`config.mk`:
```
export PLATFORM = ihp-sg13g2
export DESIGN_NAME = atanh_inv_4bit_stream
export DESIGN_NICKNAME = d
export VERILOG_FILES = /design/src/rtl/atanh_inv_4bit_stream.sv
export SDC_FILE = /design/constraint.sdc
export NUM_CORES = 1
export LEC_CHECK = 0
export ABC_CLOCK_PERIOD_IN_PS = 900
export BUFFER_PORTS_ARGS = -buffer_cell sg13g2_buf_2
export CAP_MARGIN = 20
export CELL_PAD_IN_SITES_DETAIL_PLACEMENT = 1
export CELL_PAD_IN_SITES_GLOBAL_PLACEMENT = 2
export CORE_MARGIN = 20
export CORE_UTILIZATION = 34
export CTS_BUF_LIST = sg13g2_buf_4 sg13g2_buf_8
export DETAILED_ROUTE_END_ITERATION = 10
export PLACE_DENSITY = 0.83
export SETUP_SLACK_MARGIN = 0.3
export SYNTH_ARGS = -nofsm -noshare
export SYNTH_HDL_FRONTEND = slang
export SYNTH_SLANG_ARGS = --single-unit
```
`constraint.sdc`:
```
create_clock -name clk -period 0.9 [get_ports clk]
set_input_delay 0 -clock clk [delete_from_list [all_inputs] [get_ports clk]]
set_output_delay 0 -clock clk [all_outputs]
set_load 0.02 [all_outputs]
```
`src/rtl/atanh_inv_4bit_stream.sv`:
```
// Streaming inverse-tanh lookup for 4-bit tanh codes: Q0.4 in, Q2.2 out.
// Two registered stages with valid/ready chaining and an output transfer counter.
module atanh_inv_4bit_stream #(
  parameter int TRUNC_BITS = 0,
  parameter int CNT_W      = 16
) (
  input  logic             clk,
  input  logic             reset,
  input  logic [3:0]       In,
  input  logic             in_valid,
  output logic             in_ready,
  output logic [3:0]       Out1,
  output logic             out_valid,
  input  logic             out_ready,
  output logic             sat_flag,
  output logic [CNT_W-1:0] xfer_count
);

  if (TRUNC_BITS < 0 || TRUNC_BITS > 2) begin : g_bad_trunc
    $error("atanh_inv_4bit_stream: TRUNC_BITS must be 0..2");
  end

  localparam logic [3:0] TRUNC_MASK = 4'hF << TRUNC_BITS;

  logic             r_s1_valid, r_s2_valid;
  logic [3:0]       r_s1_code, r_out;
  logic             r_sat;
  logic [CNT_W-1:0] r_cnt;
  logic             w_s1_load, w_s2_load, w_xfer;
  logic [3:0]       w_raw;

  // round-half-up of 4*atanh(code/16)
  always_comb begin
    w_raw = 4'd0;
    case (r_s1_code)
      4'd0, 4'd1:                   w_raw = 4'd0;
      4'd2, 4'd3, 4'd4, 4'd5:       w_raw = 4'd1;
      4'd6, 4'd7, 4'd8:             w_raw = 4'd2;
      4'd9, 4'd10, 4'd11:           w_raw = 4'd3;
      4'd12:                        w_raw = 4'd4;
      4'd13, 4'd14:                 w_raw = 4'd5;
      default:                      w_raw = 4'd7;
    endcase
  end

  assign w_xfer    = r_s2_valid & out_ready;
  assign w_s2_load = r_s1_valid & (~r_s2_valid | out_ready);
  assign w_s1_load = ~r_s1_valid | w_s2_load;

  always_ff @(posedge clk) begin
    if (!reset) begin
      r_s1_valid <= 1'b0;
      r_s2_valid <= 1'b0;
      r_s1_code  <= 4'd0;
      r_out      <= 4'd0;
      r_sat      <= 1'b0;
      r_cnt      <= '0;
    end else begin
      if (w_s1_load) begin
        r_s1_valid <= in_valid;
        if (in_valid) r_s1_code <= In;
      end
      // a load during a transfer replaces the output with no bubble
      if (w_s2_load) begin
        r_s2_valid <= 1'b1;
        r_out      <= w_raw & TRUNC_MASK;
        r_sat      <= (w_raw >= 4'd7);
      end else if (w_xfer) begin
        r_s2_valid <= 1'b0;
      end
      if (w_xfer) r_cnt <= r_cnt + CNT_W'(1);
    end
  end

  assign in_ready   = w_s1_load;
  assign out_valid  = r_s2_valid;
  assign Out1       = r_out;
  assign sat_flag   = r_sat;
  assign xfer_count = r_cnt;

endmodule
```
==> impl_metrics.csv, run 1 <==
group,metric,value,unit
status,status,"complete, but fails checks",
status,violations,"setup timing",
critical_path,timing_worst_setup_path_type,"reg -> reg",
timing,grt_setup_unrepaired,"yes",
critical_path,start_kind,"register",
final_layout,drive_above_1_share,39.10,%
hold_path,hold_class,"in -> reg",
die,row_count,22,
grt,grt_pass1_wl,10280,um
yosys,synth_comb_area_leader,"simple AND/OR/NAND/NOR gates",
timing,fanout_violations,0,
drt,routed_wl,7297,um
grt,grt.overflow.total,0,
clock_tree,clkSinkCount,29,
yosys,syn_area_per_cell,17.89,um2
drt,remaining_drc_errors,0,
timing,skew,0.009825,ns
grt,grt_start_max_net_pins,9,
pwr,p_leak,196.3,nW
yosys,yosys-mux-area-fraction,4.765,%
final_layout,syn2layout_area_growth,68.01,%
yosys,synth_flop_cell,"dfrbpq_1",
critical_path,cp-end-kind,"register",
timing,setup_tns,-1.430,ns
pwr,peakVddDrop,4.874,mV
die,die_area,16520,um2
yosys,seq_area_frac_synth,53.30,%
drt,num_vias,1437,
die,num_tap_cells,0,
timing,hold_slack,0.02143,ns
clock_tree,insertion_delay,0.23,ns
clock_tree,cts_tree,"done",
yosys,syn-instance-count,149,
grt,global_route.usage.total,5.874,%
yosys,netlist_area,2665,um2
timing,period_needed,1.037,ns
yosys,synth_compound_area_share,5.786,%
drt,ant_nets,0,
place,place_congestion,0.4887,
critical_path,path_max_fanout,3,
place,place_hpwl,4469,um
yosys,synth_xor_xnor_area_share,6.535,%
grt,grt_pass1_vias,1522,
timing,finalSetupViolCount,25,
timing,worst_pin_slew,0.2491,ns
grt,antenna_found_initial,0,
clock_tree,clkTransAtPathRegs,0.04,ns
critical_path,required,1.00,ns
drt,drt_first_pass_iters,4,
yosys,synth_simple_gate_area_share,25.39,%
die,start_util,36.29,%
timing,finalHoldViolations,0,
job,drv_cap,0,
clock_tree,cts-root-buf,"buf_4",
timing,drv_slew,0,
die,chipWidth,128.5,um
drt,wire_per_inst,27.43,um
place,place_ws,-0.03888,ns
timing,fin_ws,-0.1369,ns
drt,drtIter0Drc,114,
place,port_buffers,29,
pwr,power_density,610.9,nW/um2
critical_path,cp.arrival,1.14,ns
drt,viasPerCell,5.402,
final_layout,final_nets,269,
die,pin_count,31,
final_layout,diodes,0,
final_layout,post-route-util,60.97,%
yosys,synthDistinctLibCells,29,
die,die_height,128.5,um
timing,final.period_utilization,115.2,%
clock_tree,cts_buffers,9,
clock_tree,clockBufferDepth,2,
clock_tree,cts.htree.levels,3,
yosys,synth-seq-cells,29,
yosys,ys_warn_count,1,
timing,slew-limit-headroom,90.06,%
timing,max_freq,964.4,MHz
die,core,7345,um2
## state kept, by name, indices dropped and copies added (netlist names)
register and count:
xfer_count 16, sat_flag 1, Out1 3, r_s1_code 4
r_s1_valid 1, out_valid 1, w_raw 3
## per-stage QoR
step / cells / total power, mW / area, um2
floorplan: 177 / 1.891 / 2899
global placement: 228 / 1.936 / 3309
detailed placement: 228 / 1.943 / 3309
CTS: 258 / 2.722 / 4119
global route: 266 / 2.832 / 4478
finish: 266 / 2.736 / 4478
## area by class of cell
| class | instances | area (um2) |
|---|---|---|
| clock buffers | 9 | 130.6 |
| flip-flops and latches | 29 | 1446 |
| clock inverters | 7 | 38.10 |
| tie cells | 30 | 217.7 |
| inverters | 4 | 21.77 |
| fillers | 464 | 2867 |
| repair buffers | 80 | 1406 |
| multi-input cells | 107 | 1217 |
## synthesized netlist by cell type, drive strengths merged (2+ instances only)
library cell   n  area share [%]
xor2           9             4.9
dfrbpq        29              53
a21oi         10             3.4
and4           2             1.2
nand3         10             3.4
nand2         11             3.1
nand3b         3             1.4
and3           3             1.4
mux2           7             4.8
inv            4            0.82
and2           4             1.4
nor2          17             4.6
o21ai          7             2.4
or3            2            0.95
nand4         11             4.5
nand2b         4             1.4
buf            7             2.9
xnor2          3             1.6
## power by group
part | internal (mW) | total, mW | switching, mW
combinational | 0.0931 | 0.191 | 0.0978
sequential | 1.78 | 1.79 | 0.0171
clock | 0.389 | 0.750 | 0.361
## path summary, 6_finish.rpt
kind | startpoint | endpoint | slack, ns | cells after the start
setup / recovery | xfer_count[4] | xfer_count[15] | -0.14 | 4
hold / removal | In[3] | r_s1_code[3] | 0.02 | 3
setup reg to reg | xfer_count[4] | xfer_count[15] | -0.14 | 4
hold reg to reg | sat_flag | sat_flag | 0.31 | 2
## critical path, stage by stage (launching register included)
cell and delay, ns:
dfrbpq_2 0.21, nand4_1 0.19, nor4_2 0.25, nand2_1 0.12, mux2_1 0.15
## cell families after synthesis
kind of cell / count (synthesis)
other: 2
XOR/XNOR: 12
buffers and inverters: 11
AND/OR/NAND/NOR: 71
flip-flops: 29
multiplexers: 7
AO/OA/AOI/OAI: 17
## cells in the final DEF (no fill, tap or decap), types with 9 or more instances in the layout
cell type  Yosys  layout
dfrbpq_1      29      15
buf_8          1      18
buf_1          4      16
buf_4          1      10
dfrbpq_2       0      14
nor2_1        17      13
buf_2          1      28
buf_16         0      11
inv_1          4      11
tiehi          1      29
nand3_1       10      10
nand4_1       11      11
xor2_1         9       9
## layer usage
layer	wire, um	track usage, %	up-vias	part of all wire [%]
Metal1	-	-	737	-
Metal2	4449	16.40	677	61
Metal3	2714	8.116	23	37
Metal4	133	0	0	1.8
Metal5	0	0	-	0
## timing repair
action | CTS | global route
pin swaps | 23 | 9
resized for setup | 58 | 26
setup buffers | 8 | 8
endpoints found under the setup margin | 43 | 45
hold endpoints to repair | 6 | 0
hold buffers | 6 | 0
Note: power is estimated with default switching activity, not from simulation.
==> run 2: changes to the inputs <==
--- a/config.mk
+++ b/config.mk
@@ -5,16 +5,17 @@
 export SDC_FILE = /design/constraint.sdc
 export NUM_CORES = 1
 export LEC_CHECK = 0
-export ABC_CLOCK_PERIOD_IN_PS = 900
+export ABC_AREA = 1
+export ABC_CLOCK_PERIOD_IN_PS = 1100
 export BUFFER_PORTS_ARGS = -buffer_cell sg13g2_buf_2
 export CAP_MARGIN = 20
 export CELL_PAD_IN_SITES_DETAIL_PLACEMENT = 1
 export CELL_PAD_IN_SITES_GLOBAL_PLACEMENT = 2
 export CORE_MARGIN = 20
-export CORE_UTILIZATION = 34
+export CORE_UTILIZATION = 36
 export CTS_BUF_LIST = sg13g2_buf_4 sg13g2_buf_8
 export DETAILED_ROUTE_END_ITERATION = 10
-export PLACE_DENSITY = 0.83
+export PLACE_DENSITY = 0.88
 export SETUP_SLACK_MARGIN = 0.3
 export SYNTH_ARGS = -nofsm -noshare
 export SYNTH_HDL_FRONTEND = slang
==> constraint.sdc (replaced) <==
create_clock -name clk -period 1.1 [get_ports clk]
set_input_delay 0 -clock clk [delete_from_list [all_inputs] [get_ports clk]]
set_output_delay 0 -clock clk [all_outputs]
set_load 0.01 [all_outputs]
==> run 2 against run 1 <==
Compared with the run above:
- the flow still finishes with violations (setup timing)
- sequential cell count stayed put
- clock power shrank 24%
- wire length fell by 21%
- register-to-register slack worse by 0.13 ns
- core utilization grew 0.68 points
- non-clock buffer count up 13
- critical endpoint is now xfer_count[8]
==> impl_metrics.csv, run 2 <==
group,metric,value,unit
yosys,synth-seq-cells,29,
clock_tree,cts-root-buf,"buf_4",
status,violations,"setup timing",
clock_tree,clockBufferDepth,2,
critical_path,reg2reg_to,"xfer_count[8]",
critical_path,path_buf_inv,7,
yosys,synth_top_cell_area_share,60.98,%
grt,grt_pass1_vias,1281,
timing,period_needed,1.365,ns
drt,num_vias,1265,
critical_path,worstPathCellList,"nand2_2, nor2_2, nand4_1, nor3_2, buf_2, buf_2, buf_2, buf_2, nand2_2, inv_4, nand2_2, inv_2, buf_1, nor3_2",
timing,final.period_utilization,124.1,%
final_layout,drive_above_1_share,42.91,%
critical_path,crit_family,"simple AND/OR/NAND/NOR gates",
timing,grt_setup_unrepaired,"yes",
timing,drv_slew,0,
final_layout,diodes,0,
grt,grt_pass1_wl,8136,um
clock_tree,cts_buffers,9,
timing,fin_ws,-0.2646,ns
timing,worst_pin_slew,0.2167,ns
job,drv_cap,0,
yosys,synth_flop_cell,"dfrbpq_1",
die,pin_count,31,
yosys,syn-instance-count,138,
status,status,"complete, but fails checks",
clock_tree,cts.htree.levels,3,
yosys,netlist_area,2330,um2
place,port_buffers,29,
final_layout,final_common_cell,"buf_2",
critical_path,cp-end-kind,"register",
die,num_tap_cells,0,
drt,drtIter0Drc,18,
timing,slew-limit-headroom,91.36,%
pwr,peakVddDrop,7.092,mV
timing,finalHoldViolations,0,
timing,max_freq,732.8,MHz
grt,global_route.usage.total,5.307,%
grt,grt.overflow.total,0,
yosys,yosys.area.top_type,"dfrbpq_1",
yosys,synthDistinctLibCells,21,
critical_path,crit_top_cell,"buf_2",
pwr,p_leak,136.2,nW
place,place_ws,-0.2117,ns
clock_tree,insertion_delay,0.21,ns
drt,drt_first_pass_iters,6,
critical_path,start_kind,"register",
final_layout,syn2layout_area_growth,60.36,%
critical_path,cp.arrival,1.46,ns
drt,routed_wl,5756,um
drt,remaining_drc_errors,0,
clock_tree,cts_tree,"done",
critical_path,timing_worst_setup_path_type,"reg -> reg",
pwr,power_density,590.2,nW/um2
drt,ant_nets,0,
grt,antenna_found_initial,0,
yosys,yosys-top-cells-area,"dfrbpq_1 (61%), nor3_1 (5.5%), inv_1 (4.9%)",
yosys,ys_warn_count,1,
timing,skew,0.003408,ns
grt,grt_start_max_net_pins,9,
die,chipWidth,120.4,um
critical_path,path_max_fanout,3,
critical_path,startpoint,"out_valid",
critical_path,crit_path_end,"xfer_count[8]",
die,core,6060,um2
critical_path,max_stage_delay,0.19,ns
final_layout,final_nets,275,
final_layout,largest_reg_flops,16,
die,start_util,38.44,%
yosys,yosysMostFrequentCell,"dfrbpq_1",
timing,finalSetupViolCount,21,
place,place_hpwl,3703,um
timing,fanout_violations,0,
critical_path,cp.depth,14,
clock_tree,clkTransAtPathRegs,0.04,ns
hold_path,min_delay_path_depth,3,
clock_tree,clkSinkCount,29,
final_layout,final_cell_mix,"buf_2 (47), buf_1 (36), tiehi (29), dfrbpq_1 (26), inv_1 (16)",
timing,setup_tns,-2.897,ns
critical_path,rrSetupSlack,-0.26,ns
drt,wire_per_inst,21.48,um
die,row_count,20,
critical_path,r2r_start,"out_valid",
yosys,synth_common_cells,"dfrbpq_1 (29), inv_1 (21), nor2_1 (15)",
drt,viasPerCell,4.720,
die,die_height,120.4,um
critical_path,r2r_cells,14,
yosys,syn_area_per_cell,16.88,um2
critical_path,required,1.19,ns
place,place_congestion,0.4830,
critical_path,slowest_stage,"dfrbpq_2",
die,die_area,14510,um2
yosys,seq_area_frac_synth,60.98,%
hold_path,hold_class,"in -> reg",
-- run 2: power breakdown --
group	internal, mW	switching [mW]
clock network	0.307	0.261
logic	0.0799	0.0836
registers	1.46	0.00916
-- run 2: kinds of logic (layout without fill, tap and decap cells) --
logic type / after synthesis / count (layout) / share of synthesized area (%)
AND/OR/NAND/NOR: 62 / 62 / 23.99
multiplexers: 1 / 1 / 0.7788
buffers and inverters: 24 / 126 / 5.841
flip-flops: 29 / 29 / 60.98
other: 2 / 30 / 0.6231
AO/OA/AOI/OAI: 20 / 20 / 7.788
-- run 2: area by class of cell --
| class | instances | area (um2) |
|---|---|---|
| inverters | 21 | 136.1 |
| repair buffers | 93 | 899.9 |
| flip-flops and latches | 29 | 1426 |
| multi-input cells | 83 | 909.0 |
| clock buffers | 9 | 130.6 |
| clock inverters | 3 | 16.33 |
| fillers | 431 | 2324 |
| tie cells | 30 | 217.7 |
-- run 2: what timing repair did --
action | 4_1_cts | 5_1_grt
endpoints found under the hold margin | 2 | 0
gates resized for setup | 27 | 37
pin swaps | 14 | 20
setup endpoints to repair | 25 | 29
hold buffers | 2 | 0
setup buffers | 22 | 16
-- run 2: tightest hold or removal path, cell delays in order --
cell,delay [ns]
buf_2,0.06
o21ai_1,0.11
a21oi_2,0.04
-- run 2: layer usage --
| metal | vias to the layer above | GRT usage (%) | wire (um) |
|---|---|---|---|
| Metal5 | - | 0 | 0 |
| Metal4 | 0 | 0 | 64 |
| Metal3 | 9 | 7.659 | 2196 |
| Metal2 | 559 | 14.44 | 3495 |
| Metal1 | 697 | - | - |
-- run 2: how the worst min path moves through the flow --
stage / from / endpoint / slack (ns)
after floorplan: out_ready / in_ready / 0.11
after global placement: reset / xfer_count[14] / 0.22
after detailed placement: reset / xfer_count[14] / 0.21
after CTS: In[1] / r_s1_code[1] / 0.02
after global routing: In[1] / r_s1_code[1] / 0.01
final: In[1] / r_s1_code[1] / 0.03
-- run 2: per-stage QoR --
stage / hold WS (ns) / power [mW] / cells / cell area, um2 / utilization [%]
5_1_grt: 0.01368 / 2.290 / 268 / 3736 / 61.65
6_report: 0.02656 / 2.205 / 268 / 3736 / 61.65
3_5_place_dp: 0.2143 / 1.585 / 216 / 2983 / 49.22
2_1_floorplan: 0.1060 / 1.543 / 166 / 2558 / -
4_1_cts: 0.01753 / 2.194 / 252 / 3460 / 57.10
3_3_place_gp: 0.2162 / 1.580 / 216 / 2983 / 49.22
==> run 3: changes to the inputs <==
--- a/config.mk
+++ b/config.mk
@@ -16,6 +16,7 @@
 export CTS_BUF_LIST = sg13g2_buf_4 sg13g2_buf_8
 export DETAILED_ROUTE_END_ITERATION = 10
 export PLACE_DENSITY = 0.88
+export REMOVE_ABC_BUFFERS = 1
 export SETUP_SLACK_MARGIN = 0.3
 export SYNTH_ARGS = -nofsm -noshare
 export SYNTH_HDL_FRONTEND = slang
==> run 3 against run 2 <==
Compared with the run above:
- the flow still finishes with violations (setup timing)
- combinational power decreased by 9%
- via count is 0.79% lower
- clock power is 2% lower
- worst hold slack gained 0.041 ns
- clock skew increased by 0.00052 ns
- total power down 1.1%
- final cell count decreased by 3.7%
- sequential power about the same
- cell area decreased by 1.7%
- largest cell class unchanged
==> impl_metrics.csv, run 3 (same netlist as run 2, synthesis figures left out) <==
group,metric,value,unit
pwr,combinationalPowerShare,6.8,%
clock_tree,insertion_delay,0.22,ns
drt,wire_per_inst,21.37,um
timing,grt_setup_unrepaired,"yes",
drt,routed_wl,5514,um
timing,hold_slack,0.06801,ns
grt,antenna_found_initial,0,
drt,remaining_drc_errors,0,
critical_path,required,1.20,ns
timing,drv_slew,0,
drt,ant_nets,0,
final_layout,final_cell_mix,"buf_2 (41), buf_1 (33), tiehi (29), dfrbpq_1 (26), inv_1 (16)",
die,row_count,20,
timing,max_freq,740.5,MHz
final_layout,stdcell_count,258,
drt,num_vias,1255,
place,place_inst,216,
place,place_ws,-0.2132,ns
place,placed_area,2950,um2
timing,slew-limit-headroom,91.14,%
die,core,6060,um2
timing,finalHoldViolations,0,
final_layout,finalInstanceArea,3672,um2
drt,drt_first_pass_iters,4,
clock_tree,cts.htree.levels,3,
critical_path,cp-end-kind,"register",
critical_path,timing_worst_setup_path_type,"reg -> reg",
final_layout,final_nets,265,
status,violations,"setup timing",
drt,viasPerCell,4.864,
pwr,swShare,15.63,%
grt,grt_pass1_vias,1216,
final_layout,syn2layout_area_growth,57.63,%
pwr,p_total,2.180,mW
timing,period_needed,1.350,ns
pwr,peakVddDrop,4.465,mV
pwr,pwr-share-clk,25.6,%
final_layout,diodes,0,
final_layout,drive_above_1_share,43.80,%
critical_path,path_max_fanout,3,
clock_tree,cts_tree,"done",
timing,fin_ws,-0.2504,ns
status,status,"complete, but fails checks",
critical_path,start_kind,"register",
drt,dr_wl_metal3,1976,um
timing,final.period_utilization,122.8,%
die,start_util,38.44,%
die,pin_count,31,
timing,finalSetupViolCount,15,
timing,fanout_violations,0,
hold_path,hold_class,"in -> reg",
timing,worst_pin_slew,0.2221,ns
job,drv_cap,0,
pwr,switchingPower,0.3409,mW
grt,grt_pass1_wl,7639,um
critical_path,worstPathCellList,"nand2_2, nor2_2, nand4_1, nor3_2, nand4_1, buf_2, nor3_2, nand3_1, nand2b_2, nor2b_2",
critical_path,max_stage_delay,0.19,ns
grt,global_route.usage.total,5.026,%
drt,drtIter0Drc,73,
pwr,seq_power_share,67.7,%
clock_tree,clockBufferDepth,2,
critical_path,slowest_stage,"dfrbpq_2",
pwr,power_density,593.7,nW/um2
clock_tree,clkSinkCount,29,
die,chipWidth,120.4,um
grt,grt_start_max_net_pins,9,
clock_tree,cts-root-buf,"buf_4",
die,die_area,14510,um2
grt,grt.overflow.total,0,
timing,skew,0.003930,ns
critical_path,cp.arrival,1.45,ns
drt,wl_metal2,3449,um
place,port_buffers,29,
final_layout,largest_reg_flops,16,
die,die_height,120.4,um
pwr,internal_power,1.839,mW
clock_tree,clkTransAtPathRegs,0.04,ns
drt,wl_metal4,87,um
clock_tree,cts_buffers,9,
pwr,p_leak,140.9,nW
final_layout,final_common_cell,"buf_2",
place,place_hpwl,3711,um
place,place_congestion,0.4828,
die,num_tap_cells,0,
[run 3: cell count changes in the layout (fill, tap and decap cells not counted), sizes merged]
cell	before	now
dlygate4sd3	2	1
buf	100	91
[run 3: stage by stage]
stage,setup TNS (ns),util (%)
after floorplan,-1.240,-
after global placement,-0.5660,48.68
after detailed placement,-1.048,48.68
after CTS,-1.020,55.36
after global routing,-3.640,60.60
final,-2.225,60.60
[run 3: final timing paths]
check,start,to,slack (ns),cells past startpoint
max,out_valid,xfer_count[15],-0.25,10
min,reset,r_s1_code[1],0.07,4
max reg2reg,out_valid,xfer_count[15],-0.25,10
min reg2reg,Out1[1],Out1[1],0.30,2
[run 3: power groups by stage]
stage | clock, mW | combinational, mW | sequential, mW
2_1_floorplan | 0 | 0.0466 | 1.49
3_3_place_gp | 0 | 0.0887 | 1.49
3_5_place_dp | 0 | 0.0922 | 1.49
4_1_cts | 0.579 | 0.117 | 1.47
5_1_grt | 0.618 | 0.162 | 1.48
6_report | 0.557 | 0.148 | 1.48
[run 3: what timing repair did]
item                                    CTS  global route
pin swaps                                 7            17
setup buffers                            15            14
endpoints found under the setup margin   25            29
gates resized for setup                  33            41
hold endpoints to repair                  4             2
[run 3: metal layers]
metal,global-route usage (%),vias up,share of wire (%)
Metal1,-,680,-
Metal2,14.07,556,63
Metal3,6.956,19,36
Metal4,0,0,1.6
Metal5,0,-,0
[run 3: area by class of cell]
| class | count | area [um2] |
|---|---|---|
| Inverter | 21 | 139.7 |
| Sequential cell | 29 | 1426 |
| Clock inverter | 3 | 16.33 |
| Fill cell | 429 | 2388 |
| Tie cell | 30 | 217.7 |
| Clock buffer | 9 | 130.6 |
| Timing Repair Buffer | 83 | 816.5 |
| Multi-Input combinational cell | 83 | 925.3 |
[run 3: critical path, delay by kind of cell (launching register included)]
kind                   cells  cell delay [ns]
buffers and inverters      1             0.12
DFF                        1             0.19
and+or+nand+nor            9             0.91
